## config.mk

```make
export PLATFORM = asap7
export DESIGN_NAME = multicycle_ctrl
export DESIGN_NICKNAME = d
export VERILOG_FILES = /design/src/rtl/riscv_pkg.sv /design/src/rtl/multicycle_ctrl_alu_dec.sv /design/src/rtl/multicycle_ctrl.sv
export SDC_FILE = /design/constraint.sdc
export NUM_CORES = 1
export LEC_CHECK = 0
export ABC_AREA = 0
export BUFFER_PORTS_ARGS = -buffer_cell BUFx2_ASAP7_75t_R
export CAP_MARGIN = 30
export CORE_UTILIZATION = 49
export CORNER = TC
export DETAILED_ROUTE_END_ITERATION = 12
export GPL_TIMING_DRIVEN = 0
export PLACE_DENSITY = 0.83
export SETUP_SLACK_MARGIN = 50.0
export SYNTH_ARGS = -nofsm -noshare
export SYNTH_HDL_FRONTEND = slang
export SYNTH_HIERARCHICAL = 1
export SYNTH_MINIMUM_KEEP_SIZE = 0
export SYNTH_SLANG_ARGS = --single-unit
```

## constraint.sdc

```tcl
# times in ps, capacitances in fF
create_clock -name clk -period 340 [get_ports clk]
set_input_delay 68 -clock clk [delete_from_list [all_inputs] [get_ports clk]]
set_output_delay 68 -clock clk [all_outputs]
set_load 2 [all_outputs]
```

## src/rtl/riscv_pkg.sv

```systemverilog
// Shared definitions for the RV32I multicycle control path: opcodes,
// controller state encoding, ALU operation classes and ALU codes.
package riscv_pkg;

    // Datapath width; documentation only, no control port depends on it.
    localparam int XLEN       = 32;
    localparam int ALU_CTRL_W = 3;

    // Supported major opcodes (instr[6:0]).
    localparam logic [6:0] OP_LOAD   = 7'b0000011;
    localparam logic [6:0] OP_STORE  = 7'b0100011;
    localparam logic [6:0] OP_R      = 7'b0110011;
    localparam logic [6:0] OP_I      = 7'b0010011;
    localparam logic [6:0] OP_JAL    = 7'b1101111;
    localparam logic [6:0] OP_BRANCH = 7'b1100011;

    // Controller states; encodings 11..15 are unused and recover to FETCH.
    typedef enum logic [3:0] {
        S_FETCH    = 4'd0,
        S_DECODE   = 4'd1,
        S_MEMADR   = 4'd2,
        S_MEMREAD  = 4'd3,
        S_MEMWB    = 4'd4,
        S_MEMWRITE = 4'd5,
        S_EXECR    = 4'd6,
        S_EXECI    = 4'd7,
        S_ALUWB    = 4'd8,
        S_JAL      = 4'd9,
        S_BEQ      = 4'd10
    } ctrl_state_t;

    // Operation class handed from the FSM to the ALU decoder.
    typedef enum logic [1:0] {
        AOP_ADD   = 2'b00,
        AOP_SUB   = 2'b01,
        AOP_FUNCT = 2'b10
    } alu_op_t;

    // ALU operation codes, shared with the ALU itself.
    localparam logic [2:0] ALU_ADD = 3'b000;
    localparam logic [2:0] ALU_SUB = 3'b001;
    localparam logic [2:0] ALU_AND = 3'b010;
    localparam logic [2:0] ALU_OR  = 3'b011;
    localparam logic [2:0] ALU_SLT = 3'b101;

endpackage

```

## src/rtl/multicycle_ctrl_alu_dec.sv

```systemverilog
// ALU decoder: maps the FSM's operation class plus funct fields to the
// 3-bit ALU code. Purely combinational.
module alu_dec
    import riscv_pkg::*;
(
    input  logic [1:0] aluop,
    input  logic [2:0] funct3,
    input  logic       funct7b5,
    input  logic       op5,
    output logic [2:0] alu_ctrl,
    output logic       bad_funct
);

    // Select the ALU code; only register-register SUB uses funct7b5, addi never does.
    always_comb begin
        alu_ctrl  = ALU_ADD;
        bad_funct = 1'b0;
        case (aluop)
            AOP_ADD: begin
                alu_ctrl = ALU_ADD;
            end
            AOP_SUB: begin
                alu_ctrl = ALU_SUB;
            end
            AOP_FUNCT: begin
                case (funct3)
                    3'b000: begin
                        if (op5 && funct7b5) begin
                            alu_ctrl = ALU_SUB;
                        end else begin
                            alu_ctrl = ALU_ADD;
                        end
                    end
                    3'b010: alu_ctrl = ALU_SLT;
                    3'b110: alu_ctrl = ALU_OR;
                    3'b111: alu_ctrl = ALU_AND;
                    default: begin
                        alu_ctrl  = ALU_ADD;
                        bad_funct = 1'b1;
                    end
                endcase
            end
            default: begin
                alu_ctrl = ALU_ADD;
            end
        endcase
    end

endmodule

```

## src/rtl/multicycle_ctrl.sv

```systemverilog
// Multicycle RV32I-subset control unit: sequences fetch/decode/execute/
// memory/writeback, drives datapath selects and enables, and produces the
// ALU operation code. Outputs are decoded from state (BEQ pc_write also
// uses z); while rst is high the selects show FETCH values and every
// enable is held low.
module multicycle_ctrl
    import riscv_pkg::*;
(
    input  logic                  clk,
    input  logic                  rst,
    input  logic [6:0]            op,
    input  logic [2:0]            funct3,
    input  logic                  funct7b5,
    input  logic                  z,
    output logic                  pc_write,
    output logic                  adr_src,
    output logic                  mem_write,
    output logic                  ir_write,
    output logic [1:0]            result_src,
    output logic [1:0]            alu_src_a,
    output logic [1:0]            alu_src_b,
    output logic [1:0]            imm_src,
    output logic                  reg_write,
    output logic [ALU_CTRL_W-1:0] alu_ctrl,
    output logic                  illegal
);

    ctrl_state_t state_r;
    ctrl_state_t next_s;
    ctrl_state_t dec_state_s;
    alu_op_t     aluop_s;
    logic        pc_write_s;
    logic        mem_write_s;
    logic        ir_write_s;
    logic        reg_write_s;
    logic        illegal_s;
    logic        bad_funct_s;

    // State register with synchronous reset back to FETCH.
    always_ff @(posedge clk) begin
        if (rst) begin
            state_r <= S_FETCH;
        end else begin
            state_r <= next_s;
        end
    end

    // Next-state sequencing; unused encodings fall back to FETCH.
    always_comb begin
        next_s = S_FETCH;
        case (state_r)
            S_FETCH: next_s = S_DECODE;
            S_DECODE: begin
                case (op)
                    OP_LOAD, OP_STORE: next_s = S_MEMADR;
                    OP_R:              next_s = S_EXECR;
                    OP_I:              next_s = S_EXECI;
                    OP_JAL:            next_s = S_JAL;
                    OP_BRANCH:         next_s = S_BEQ;
                    default:           next_s = S_FETCH;
                endcase
            end
            S_MEMADR: begin
                if (op == OP_LOAD) begin
                    next_s = S_MEMREAD;
                end else begin
                    next_s = S_MEMWRITE;
                end
            end
            S_MEMREAD:  next_s = S_MEMWB;
            S_MEMWB:    next_s = S_FETCH;
            S_MEMWRITE: next_s = S_FETCH;
            S_EXECR:    next_s = S_ALUWB;
            S_EXECI:    next_s = S_ALUWB;
            S_ALUWB:    next_s = S_FETCH;
            S_JAL:      next_s = S_ALUWB;
            S_BEQ:      next_s = S_FETCH;
            default:    next_s = S_FETCH;
        endcase
    end

    // Output decode; during reset the selects are taken from FETCH.
    always_comb begin
        dec_state_s = rst ? S_FETCH : state_r;
        pc_write_s  = 1'b0;
        adr_src     = 1'b0;
        mem_write_s = 1'b0;
        ir_write_s  = 1'b0;
        result_src  = 2'b00;
        alu_src_a   = 2'b00;
        alu_src_b   = 2'b00;
        imm_src     = 2'b00;
        reg_write_s = 1'b0;
        aluop_s     = AOP_ADD;
        illegal_s   = 1'b0;
        case (dec_state_s)
            S_FETCH: begin
                ir_write_s = 1'b1;
                alu_src_b  = 2'b10;
                result_src = 2'b10;
                pc_write_s = 1'b1;
            end
            S_DECODE: begin
                alu_src_a = 2'b01;
                alu_src_b = 2'b01;
                imm_src   = 2'b10;
                case (op)
                    OP_LOAD, OP_STORE, OP_R, OP_I, OP_JAL, OP_BRANCH: illegal_s = 1'b0;
                    default:                                          illegal_s = 1'b1;
                endcase
            end
            S_MEMADR: begin
                alu_src_a = 2'b10;
                alu_src_b = 2'b01;
                if (op == OP_LOAD) begin
                    imm_src = 2'b00;
                end else begin
                    imm_src = 2'b01;
                end
            end
            S_MEMREAD: begin
                adr_src = 1'b1;
            end
            S_MEMWB: begin
                result_src  = 2'b01;
                reg_write_s = 1'b1;
            end
            S_MEMWRITE: begin
                adr_src     = 1'b1;
                mem_write_s = 1'b1;
            end
            S_EXECR: begin
                alu_src_a = 2'b10;
                aluop_s   = AOP_FUNCT;
                illegal_s = bad_funct_s;
            end
            S_EXECI: begin
                alu_src_a = 2'b10;
                alu_src_b = 2'b01;
                aluop_s   = AOP_FUNCT;
                illegal_s = bad_funct_s;
            end
            S_ALUWB: begin
                reg_write_s = 1'b1;
            end
            S_JAL: begin
                alu_src_a  = 2'b01;
                alu_src_b  = 2'b10;
                pc_write_s = 1'b1;
            end
            S_BEQ: begin
                alu_src_a = 2'b10;
                aluop_s   = AOP_SUB;
                case (funct3)
                    3'b000:  pc_write_s = z;
                    3'b001:  pc_write_s = ~z;
                    default: illegal_s  = 1'b1;
                endcase
            end
            default: begin
                illegal_s = 1'b0;
            end
        endcase
    end

    alu_dec u_alu_dec (
        .aluop     (aluop_s),
        .funct3    (funct3),
        .funct7b5  (funct7b5),
        .op5       (op[5]),
        .alu_ctrl  (alu_ctrl),
        .bad_funct (bad_funct_s)
    );

    assign pc_write  = pc_write_s  & ~rst;
    assign mem_write = mem_write_s & ~rst;
    assign ir_write  = ir_write_s  & ~rst;
    assign reg_write = reg_write_s & ~rst;
    assign illegal   = illegal_s   & ~rst;

endmodule

```

**Word level (Yosys, flattened, before mapping)**

Index checks and enable logic that the tools add are counted.

- Bits in registers: 4
- Logic and storage cells: 76

- Equality and inequality tests: 28
- Mux-type cells: 24
- Bitwise operators: 7
- Reductions and logical operators: 16

Operators by type and width:

| operator | count |
|---|---|
| $pmux W4 S5 | 2 |
| $eq A4 B3 Y1 const B | 6 |
| $pmux W2 S2 | 5 |
| $eq A4 B2 Y1 const B | 4 |
| $eq A4 B4 Y1 const B | 4 |
| $eq A7 B6 Y1 const B | 2 |
| $eq A7 B7 Y1 const B | 2 |
| $reduce_or A2 Y1 | 7 |
| $pmux W3 S4 | 1 |
| $mux W1 | 10 |
| $eq A4 B1 Y1 const B | 2 |
| $logic_not A4 Y1 | 2 |
| $reduce_or A4 Y1 | 2 |
| $eq A7 B2 Y1 const B | 1 |
| $eq A7 B5 Y1 const B | 1 |
| $eq A3 B3 Y1 const B | 2 |
| $pmux W3 S2 | 1 |
| $reduce_or A3 Y1 | 2 |
| $reduce_or A6 Y1 | 1 |
| $and A1 B1 Y1 | 5 |
| $mux W4 | 1 |
| $pmux W1 S2 | 2 |
| $eq A3 B1 Y1 const B | 1 |
| $eq A3 B2 Y1 const B | 1 |
| 7 further kinds | 8 |

**Depth between registers and ports, before layout**

Gate-level depths: netlist (run 1).

- Depth after elaboration: 8
- Depth in mapped cells: 7
- Gate-level depth less buffers: 7

**By module**

The synthesis (run 1) kept the hierarchy.

Modules (own cells, without submodules):

| module | instances | cells each | area each (um^2) |
|---|---|---|---|
| multicycle_ctrl | 1 | 78 | 8.529 |
| alu_dec | 1 | 13 | 1.108 |

**Worst setup path after synthesis (run 1)**

Ideal clock, no wire load.

- Path kind: input -> output
- Start: in rst
- End: out illegal
- Data arrival time: 238.5 ps
- Data required time: 272.0 ps
- Slack: 33.5 ps
- Stages on the path: 7
- Path buffers: 1
- Cell sequence: BUFx6f OR3x1 NOR2x1 INVx1 OR3x1 AOI21x1 AO221x2

- Longest elaborated chain between the ends: 8
- Elaborated cells between the ends (all ways): 12
- Classes of those cells: eq/ne: 5; mux: 4; bitwise: 2; reduce/logical: 1

Ends and longest elaborated chain:

| item | RTL line | RTL |
|---|---|---|
| start, declared | multicycle_ctrl.sv:10 | `input logic rst,` |
| $mux W4 * | multicycle_ctrl.sv:84 | `dec_state_s = rst ? S_FETCH : state_r;` |
| $eq A4 B3 Y1 | multicycle_ctrl.sv:96 | `case (dec_state_s)` |
| $reduce_or A2 Y1 (no source line) | -- |  |
| $pmux W2 S2 * | multicycle_ctrl.sv:96 |  |
| net aluop_s[1] | multicycle_ctrl.sv:31 | `alu_op_t aluop_s;` |
| $eq A2 B2 Y1 * | multicycle_ctrl_alu_dec.sv:18 | `case (aluop)` |
| $mux W1 * | multicycle_ctrl_alu_dec.sv:18 |  |
| net bad_funct_s | multicycle_ctrl.sv:37 | `logic bad_funct_s;` |
| $pmux W1 S3 * | multicycle_ctrl.sv:96 |  |
| $and A1 B1 Y1 * | multicycle_ctrl.sv:179 | `assign illegal = illegal_s & ~rst;` |
| end, declared | multicycle_ctrl.sv:25 | `output logic illegal` |

Mark *: on every way through the listed nets, which the timed path passes. The rest lies on a longest branch.

**Worst setup path after layout (run 1)**

- Start: reg state_r[3]
- End: out illegal

- Longest elaborated chain between the ends: 8
- Elaborated cells between the ends (all ways): 11
- Classes of those cells: eq/ne: 5; mux: 4; bitwise: 1; reduce/logical: 1

Ends and longest elaborated chain:

| item | RTL line | RTL |
|---|---|---|
| start, declared | multicycle_ctrl.sv:28 | `ctrl_state_t state_r;` |
| start signal, assigned | multicycle_ctrl.sv:44 | `state_r <= next_s;` |
| $mux W4 * | multicycle_ctrl.sv:84 |  |
| $eq A4 B3 Y1 | multicycle_ctrl.sv:96 |  |
| $reduce_or A2 Y1 (no source line) | -- |  |
| $pmux W2 S2 * | multicycle_ctrl.sv:96 |  |
| net aluop_s[1] | multicycle_ctrl.sv:31 |  |
| $eq A2 B2 Y1 * | multicycle_ctrl_alu_dec.sv:18 |  |
| $mux W1 * | multicycle_ctrl_alu_dec.sv:18 |  |
| net bad_funct_s | multicycle_ctrl.sv:37 |  |
| $pmux W1 S3 * | multicycle_ctrl.sv:96 |  |
| $and A1 B1 Y1 * | multicycle_ctrl.sv:179 |  |

Marked as above.

==> results of run 1 <==
-- worst min path at each step --
stage	slack [ps]	endpoint	startpoint
detailed placement	101	state_r[0]	state_r[0]
floorplan	95	state_r[0]	state_r[0]
global route	81	state_r[0]	rst
finish	81	state_r[0]	rst
global placement	102	state_r[0]	state_r[0]
CTS	78	state_r[0]	rst
-- metrics by stage --
step / power [mW] / area [um2] / instances
floorplan: 0.0299 / 9.77 / 91
global placement: 0.0366 / 12.8 / 152
detailed placement: 0.0369 / 12.8 / 152
CTS: 0.0546 / 15.6 / 173
global route: 0.0574 / 16.2 / 175
finish: 0.0558 / 16.2 / 175
-- Yosys cell counts --
cell type	number	area share, %
XOR2x2	3	5.0
DFFHQNx1	4	12
OAI21x1	2	2.4
NAND2x1	4	3.6
AND5x2	1	3.0
OA21x2	7	7.4
OAI22x1	1	1.5
INVx5	1	1.1
BUFx2	4	3.0
AND3x1	8	7.3
AO221x2	1	1.7
XNOR2x2	2	3.3
OA211x2	2	2.4
NOR2x1	7	6.4
AO21x1	3	2.7
NOR3x1	1	1.7
BUFx6f	1	1.5
AND2x2	4	3.6
AND5x1	3	3.6
AND4x1	5	5.3
OR2x4	1	1.2
OR2x2	2	1.8
OR3x1	6	5.4
AOI211x1	1	1.8
OR4x1	3	3.2
AOI21x1	2	2.4
INVx1	12	5.4
-- area by class of cell --
cell class | instances | share of cell area (%)
well taps | 32 | 5.77
clock buffers | 3 | 1.35
multi-input cells | 69 | 47.8
plain buffers | 5 | 5.77
inverters | 13 | 4.06
repair buffers | 49 | 28.0
flip-flops and latches | 4 | 7.30
-- worst max-delay path, delay by kind of cell, from the launching register on --
kind / cells / cell delay (ps)
compound gates: 2 / 43
buf+inv: 3 / 45
simple gates: 3 / 81
flops: 1 / 59
-- per-layer routing --
metal	vias up	part of all wire [%]	track usage [%]
M4	17	8.4	2.02
M5	0	3.4	1.76
M7	-	0	0
M2	557	34	16.2
M1	426	-	-
M3	69	54	18.8
M6	0	0	0
-- cell families (layout without fill, tap and decap cells) --
| family | after synthesis | after routing |
|---|---|---|
| and+or+nand+nor | 45 | 45 |
| AOI/OAI and AO/OA | 19 | 19 |
| DFF | 4 | 4 |
| buffers and inverters | 18 | 70 |
| xor gates and xnor gates | 5 | 5 |
-- power by group --
group,switching [mW],internal (mW)
Sequential,0.000387,0.0145
Clock,0.00554,0.00887
Combinational,0.0118,0.0147
-- repair_timing --
item	CTS	global route
gates resized for setup	29	11
setup buffers	17	2
cloned	1	0
pin swaps	11	6
setup endpoints to repair	11	14
==> out/metrics.yaml, run 1 <==
routing:
  vias_per_cell: 6.11
  drt-m2-wl_um: 100
  wl_um: 296
  wl_m3_um: 160
  first_pass_iters: 2
  avgRoutedWirePerCell_um: 1.69
  drcViolationCount: 0
  drt_iter0_drc: 31
  vias: 1069
  ant_nets: 0
  wl_m4_um: 25
setup_path:
  r2r_start: "state_r[0]"
  r2r_end: "state_r[3]"
  path_cells: "INVx2 > OR3x1 > NOR2x1 > INVx1 > OR3x1 > AOI21x1 > AO221x2 > BUFx3"
  cp.required_ps: 272
  cp-end-kind: "output pin"
  reg2reg_slack_ps: 126
  cpPeakStageDelay_ps: 59
  worstSetupPathType: "flop to output pin"
  critical_path.startpoint: "state_r[3]"
  path_max_fanout: 2
  arrival_ps: 263
  critical_path.slowest_cell: "DFFHQNx1"
  r2r_cells: 7
  path_common_cell: "OR3x1"
  startpoint_type: "flop"
  critPathCapture: "illegal"
place:
  place_hpwl_um: 180
  place_ws_ps: 5.66
  place.gp.congestion: 0.481
  io_buffers: 29
hold_path:
  hold_depth: 4
  holdCritPathClass: "primary input to flop"
timing:
  worst_slack_ps: 8.79
  finalClockSkew_ps: 1.23
  finalSetupViolations: 0
  fin_crit_sh_pct: 97.4
  fmax_ghz: 3.02
  maxSlewViolCount: 0
  hold_violations: 0
  slew_headroom_pct: 84.4
  fin_hold_ws_ps: 81.3
  tns_ps: 0
  tightest_slew_ps: 50.0
  rsz0062_at_grt: "yes"
  layout_min_cycle_time_ps: 331
final_layout:
  top_register: "state_r"
  largest_register_ff_count: 4
  final_cell_mix: "25 x BUFx3, 19 x BUFx2, 10 x BUFx6f, 10 x INVx1, 8 x AND3x1"
  n_antenna_cell: 0
  nets: 159
  largestRegisters: "state_r x4"
  multi_input_area_um2: 7.73
  final-seq-area_um2: 1.18
  final_common_cell: "BUFx3"
  final_util_pct: 85.6
  drive_gt1_share_pct: 60.8
  area_growth_pct: 67.8
  num-fill-cells: 75
floorplan:
  die_h_um: 6.43
  core_um2: 18.9
  num_io_pins: 31
  start_util_pct: 51.0
  dieArea_um2: 41.4
  die_w_um: 6.43
  rows: 16
synth:
  synthXorXnorAreaFrac_pct: 8.32
  synth_area_per_cell_um2: 0.106
  synth_warnings: 33
  synth-seq-area-share_pct: 12.1
  netlist_instances: 91
  ys_ff_latch: 4
  synth_compound_area_share_pct: 22.4
  synth_cell_types: 27
  synth-simple-area-share_pct: 46.1
  synth_fp_nets: 105
  synth_area_um2: 9.64
  synth_comb_area_leader: "simple AND/OR/NAND/NOR gates"
  synthAdderAreaFrac_pct: 0
power:
  vdd_ir_drop_max_mv: 1.61
  power.leakage_nw: 19.8
  powerDensity_nw_per_um2: 3450
cts:
  clockBufferDepth: 2
  htreeDepth: 1
  numCtsBuffers: 3
  clkTransAtPathRegs_ps: 10
  cts_root_buffer: "BUFx2"
  cts_hold_buf: 0
  clock_latency_ps: 34
  clock_sinks: 4
  cts_tree: "built"
global_route:
  track_usage_pct: 8.10
  grt_pass1_wl_um: 451
  grt_overflow: 0
  grt_start_max_net_pins: 11
  grt_pass1_vias: 1065
job:
  cap_viol_max_count: 0
run_status:
  status: "finished clean"
Power figures use the tool's default switching activity.
==> run 2, diff against run 1 <==
--- a/config.mk
+++ b/config.mk
@@ -5,11 +5,12 @@
 export SDC_FILE = /design/constraint.sdc
 export NUM_CORES = 1
 export LEC_CHECK = 0
-export ABC_AREA = 0
+export ABC_AREA = 1
 export BUFFER_PORTS_ARGS = -buffer_cell BUFx2_ASAP7_75t_R
 export CAP_MARGIN = 30
-export CORE_UTILIZATION = 49
+export CORE_UTILIZATION = 50
 export CORNER = TC
+export CTS_CLUSTER_DIAMETER = 20
 export DETAILED_ROUTE_END_ITERATION = 12
 export GPL_TIMING_DRIVEN = 0
 export PLACE_DENSITY = 0.83
==> constraint.sdc (replaced) <==
# times in ps, capacitances in fF
create_clock -name clk -period 380 [get_ports clk]
set_input_delay 76 -clock clk [delete_from_list [all_inputs] [get_ports clk]]
set_output_delay 76 -clock clk [all_outputs]
set_load 2 [all_outputs]
==> run 2 against run 1 <==
Net effect:
- final area fell by 2.6%
- synthesized cell count rose by 14%
- power fell by 16%
- critical endpoint unchanged
- final cell count rose by 3.4%
- critical path type unchanged
- critical path depth rose by 4
- highest routed layer unchanged
- flip-flop and latch count did not move
==> out/metrics.yaml, run 2 <==
cts:
  numCtsBuffers: 3
  clock_sinks: 4
  clkTransAtPathRegs_ps: 10
  cts_tree: "built"
  cts_root_buffer: "BUFx2"
  clock_latency_ps: 35
  htreeDepth: 1
  clockBufferDepth: 2
global_route:
  grt_start_max_net_pins: 8
  track_usage_pct: 6.63
  grt_pass1_wl_um: 373
  grt_pass1_vias: 942
  grt_overflow: 0
routing:
  vias: 1012
  drcViolationCount: 0
  avgRoutedWirePerCell_um: 1.34
  wl_um: 243
  drt-m2-wl_um: 79
  drt_iter0_drc: 1
  first_pass_iters: 2
  ant_nets: 0
  wl_m3_um: 120
  wl_m4_um: 33
  vias_per_cell: 5.59
timing:
  fmax_ghz: 2.73
  finalClockSkew_ps: 1.82
  hold_violations: 0
  fin_crit_sh_pct: 96.3
  finalSetupViolations: 0
  tightest_slew_ps: 59.2
  rsz0062_at_grt: "yes"
  layout_min_cycle_time_ps: 366
  maxSlewViolCount: 0
  slew_headroom_pct: 81.5
floorplan:
  die_h_um: 6.64
  num_io_pins: 31
  rows: 16
  dieArea_um2: 44.0
  die_w_um: 6.64
  start_util_pct: 54.2
  core_um2: 19.8
power:
  power.leakage_nw: 17.0
  powerDensity_nw_per_um2: 2980
  vdd_ir_drop_max_mv: 1.18
  power_mw: 0.0470
final_layout:
  final_cell_mix: "28 x BUFx2, 16 x BUFx3, 14 x NOR2x1"
  num-fill-cells: 108
  nets: 165
  n_antenna_cell: 0
  largestRegisters: "state_r x4"
  area_growth_pct: 46.5
  final_cell_area_um2: 15.7
  final_common_cell: "BUFx2"
  drive_gt1_share_pct: 55.0
  top_register: "state_r"
  final-seq-area_um2: 1.20
  multi_input_area_um2: 8.91
  largest_register_ff_count: 4
synth:
  async_flop_share_pct: 0
  yosys.area.top_type: "NAND2x1"
  synth_cell_types: 24
  synth.top_cell.area_share_pct: 11.4
  synth_common_cells: "14 x NAND2x1, 14 x NOR2x1, 12 x AND2x2"
  ys_ff_latch: 4
  synth_warnings: 33
  synth_area_um2: 10.7
  netlist_instances: 104
  synth_area_per_cell_um2: 0.103
  ys.flop_type: "DFFHQNx1"
  synth-seq-area-share_pct: 10.9
  synth_fp_nets: 118
  yosys-top-cells-area: "NAND2x1 11%, NOR2x1 11%, DFFHQNx1 11%"
hold_path:
  hold_depth: 4
  holdPathEnd: "state_r[2]"
  min_from: "op[4]"
  holdCritPathClass: "primary input to flop"
setup_path:
  path_max_fanout: 4
  cp.required_ps: 304
  critical_path.startpoint: "state_r[1]"
  r2r_start: "state_r[1]"
  r2r_end: "state_r[0]"
  r2r_cells: 6
  cp-end-kind: "output pin"
  startpoint_type: "flop"
  reg2reg_slack_ps: 175
  arrival_ps: 290
  worstSetupPathType: "flop to output pin"
job:
  cap_viol_max_count: 0
run_status:
  status: "finished clean"
place:
  place_hpwl_um: 188
  dpl-instance-area_um2: 13.8
  io_buffers: 29
  place.gp.congestion: 0.478
## run 2: cells by family (layout without fill, tap and decap cells)
logic type	Yosys count	count (layout)	share of synthesized area (%)
buffers and inverters	18	63	9.63
XOR/XNOR	1	1	1.49
AND/OR/NAND/NOR	59	59	54.1
AO/OA/AOI/OAI	22	22	23.9
flip-flops	4	4	10.9
## run 2: worst max-delay path: stages, from the launching register on
cell and delay (ps):
DFFHQNx1 65, INVx2 21, NAND2x2 17, NOR2x1 19
INVx3 13, NOR2x2 13, INVx2 10, AOI211x1 10
INVx1 16, NOR3x1 15, AOI21x1 18, OAI21x1 13
BUFx3 21
## run 2: stage by stage
stage	hold WS [ps]	cells	TNS [ps]	utilization, %	setup WS (ps)
6_report	88.1	181	0	79.4	14.1
5_1_grt	89.7	181	0	79.4	2.55
4_1_cts	86.7	174	0	73.8	13.1
3_5_place_dp	93.9	165	-4.38	69.6	-4.38
3_3_place_gp	93.6	165	-2.33	69.6	-2.33
2_1_floorplan	87.6	104	0	-	51.7
## run 2: final cells by class
class	instances	area share [%]
flip-flops and latches	4	7.59
multi-input cells	82	56.6
plain buffers	2	1.39
clock buffers	3	1.39
repair buffers	42	21.9
inverters	16	5.28
well taps	32	5.93
## run 2: metal layers
metal	up-vias	global-route usage, %	share of wire, %
M1	420	-	-
M2	509	12.4	33
M7	-	0	0
M3	70	14.2	49
M5	0	2.71	3.7
M4	13	2.94	14
M6	0	0	0
## run 2: repair_timing
item,in CTS,in global routing
setup endpoints to repair,6,7
pin swaps,3,7
hold buffers,0,0
setup buffers,6,7
resized for setup,3,13
## run 2: where the power goes
group | switching (mW) | internal (mW) | leakage, nW
logic | 0.0116 | 0.00859 | 15.8
clock network | 0.00503 | 0.00792 | 0.205
registers | 0.000723 | 0.0130 | 0.992
## run 2: worst max path at each step
| stage | cells past startpoint | to |
|---|---|---|
| global route | 12 | illegal |
| finish | 12 | illegal |
| floorplan | 11 | illegal |
| detailed placement | 12 | illegal |
| global placement | 12 | illegal |
| CTS | 12 | illegal |
==> run 3, diff against run 2 <==
--- a/config.mk
+++ b/config.mk
@@ -8,15 +8,14 @@
 export ABC_AREA = 1
 export BUFFER_PORTS_ARGS = -buffer_cell BUFx2_ASAP7_75t_R
 export CAP_MARGIN = 30
-export CORE_UTILIZATION = 50
+export CORE_UTILIZATION = 49
 export CORNER = TC
 export CTS_CLUSTER_DIAMETER = 20
 export DETAILED_ROUTE_END_ITERATION = 12
 export GPL_TIMING_DRIVEN = 0
-export PLACE_DENSITY = 0.83
+export PLACE_DENSITY = 0.82
 export SETUP_SLACK_MARGIN = 50.0
 export SYNTH_ARGS = -nofsm -noshare
 export SYNTH_HDL_FRONTEND = slang
-export SYNTH_HIERARCHICAL = 1
-export SYNTH_MINIMUM_KEEP_SIZE = 0
 export SYNTH_SLANG_ARGS = --single-unit
+export TNS_END_PERCENT = 30
==> run 3 against run 2 <==
Net effect:
- core utilization fell by 7.5 points
- final cell count down 8.8%
- clock-buffer cell count unchanged
- via count shrank 7.1%
- global-route usage is 0.42 points lower
- register-to-register slack improved by 12 ps
- sequential share of layout area increased by 1.1 points
- power up 3.0%
- setup slack improved by 43 ps
- final area down 12%
- die area fell by 2.3%
==> out/metrics.yaml, run 3 <==
synth:
  synth_area_um2: 10.2
  synth-seq-area-share_pct: 11.5
  synth_warnings: 1
  synth_cell_types: 23
  synth_fp_nets: 110
  ys_ff_latch: 4
  yosysMostFrequentCell: "NOR2x1"
  synth_area_per_cell_um2: 0.106
  synth.top_cell.area_share_pct: 11.5
  netlist_instances: 96
  synth_common_cells: "13 x NOR2x1, 12 x INVx1, 9 x AOI21x1, 9 x NAND2x1"
  async_flop_share_pct: 0
  yosys.area.top_type: "DFFHQNx1"
  yosys-top-cells-area: "DFFHQNx1 11%, NOR2x1 11%, AOI21x1 10%"
  ys.flop_type: "DFFHQNx1"
place:
  place_hpwl_um: 183
  dpl-instance-area_um2: 13.2
  place_ws_ps: 64.3
  place.gp.congestion: 0.484
  io_buffers: 29
final_layout:
  final_util_pct: 71.9
  final_cell_mix: "32 x BUFx2, 13 x NOR2x1, 12 x INVx1"
  final_cell_area_um2: 13.9
  area_growth_pct: 36.8
  largestRegisters: "state_r x4"
  final_common_cell: "BUFx2"
  largest_register_ff_count: 4
  top_register: "state_r"
  drive_gt1_share_pct: 45.1
  nets: 149
  n_antenna_cell: 0
cts:
  clock_latency_ps: 34
  numCtsBuffers: 3
  htreeDepth: 1
  cts_hold_buf: 0
  cts_tree: "built"
  clkTransAtPathRegs_ps: 10
  cts_root_buffer: "BUFx2"
  clockBufferDepth: 2
  clock_sinks: 4
routing:
  vias: 940
  avgRoutedWirePerCell_um: 1.26
  wl_um: 208
  drcViolationCount: 0
  drt_iter0_drc: 0
  vias_per_cell: 5.70
  first_pass_iters: 1
  ant_nets: 0
floorplan:
  die_h_um: 6.56
  rows: 16
  start_util_pct: 52.6
  die_w_um: 6.56
  core_um2: 19.4
  dieArea_um2: 43.0
  num_io_pins: 31
timing:
  finalSetupViolations: 0
  worst_slack_ps: 57.4
  hold_violations: 0
  rsz0062_at_grt: "no"
  fin_crit_sh_pct: 84.9
  finalClockSkew_ps: 1.47
  tns_ps: 0
  fmax_ghz: 3.10
  slew_headroom_pct: 80.3
  layout_min_cycle_time_ps: 323
  tightest_slew_ps: 63.2
  fin_hold_ws_ps: 87.9
  maxSlewViolCount: 0
run_status:
  status: "finished clean"
setup_path:
  path_cells: "NOR2x2 > NAND3x1 > NOR2x1 > AOI21x1 > NAND2x1 > BUFx2"
  cpPeakStageDelay_ps: 73
  arrival_ps: 247
  cp-end-kind: "output pin"
  startpoint_type: "flop"
  cp.required_ps: 304
  path_max_fanout: 6
  worstSetupPathType: "flop to output pin"
  critical_path.slowest_cell: "DFFHQNx2"
job:
  cap_viol_max_count: 0
hold_path:
  holdCritPathClass: "primary input to flop"
global_route:
  grt_overflow: 0
  grt_start_max_net_pins: 8
  grt_pass1_vias: 885
  track_usage_pct: 6.21
  grt_pass1_wl_um: 347
power:
  power.leakage_nw: 12.7
  powerDensity_nw_per_um2: 3470
  vdd_ir_drop_max_mv: 1.50
==> run 3: changes by cell type after synthesis, moves of 2 or more <==
cell	change
AO21x1	+4
AND2x4	-2
NAND3x1	+4
AND2x2	-6
NAND2x2	+2
NAND2x1	-5
OA21x2	-2
==> run 3: power by group <==
group	switching [mW]	total, mW	internal, mW
Clock	0.00472	0.0126	0.00792
Sequential	0.000561	0.0137	0.0132
Combinational	0.0126	0.0220	0.00940
Total	0.0179	0.0484	0.0305
==> run 3: stage by stage <==
step | cells | power (mW)
5_1_grt | 165 | 0.0502
3_3_place_gp | 157 | 0.0341
3_5_place_dp | 157 | 0.0344
6_report | 165 | 0.0484
2_1_floorplan | 96 | 0.0284
4_1_cts | 160 | 0.0470
==> run 3: logic make-up after synthesis <==
logic type / Yosys count / synth area share [%]
buf+inv: 18 / 10.3
xor+xnor: 1 / 1.58
compound gates: 21 / 22.3
simple gates: 52 / 54.3
flops: 4 / 11.5
==> run 3: critical path, delay by kind of cell, from the launching register on <==
| family | cells | cell delay, ps |
|---|---|---|
| compound gates | 1 | 19 |
| flops | 1 | 73 |
| buf+inv | 1 | 22 |
| simple gates | 4 | 97 |
==> run 3: worst paths after layout <==
kind	startpoint	to	slack [ps]	cells after the start
max	state_r[2]	illegal	57	6
min	op[5]	state_r[0]	88	4
max reg2reg	state_r[2]	state_r[0]	187	5
min reg2reg	state_r[3]	state_r[3]	97	3
==> run 3: layer usage <==
metal	routed length, um	vias up	part of all wire [%]	GRT usage (%)
M4	13	15	6.3	1.58
M1	-	385	-	-
M2	78	486	38	12.8
M7	0	-	0	0
M3	105	54	50	12.7
M6	0	0	0	0
M5	10	0	4.8	2.94
==> run 3: repair_timing <==
action	CTS	global route
gates resized for setup	2	1
pin swaps	0	2
setup buffers	0	5
endpoints found under the setup margin	3	3
==> run 3: cell type report <==
cell class	count	area, um2
multi-input cells	74	7.96
fillers	126	5.44
repair buffers	34	2.55
flip-flops and latches	4	1.21
well taps	32	0.933
inverters	16	0.816
plain buffers	2	0.233
clock buffers	3	0.219
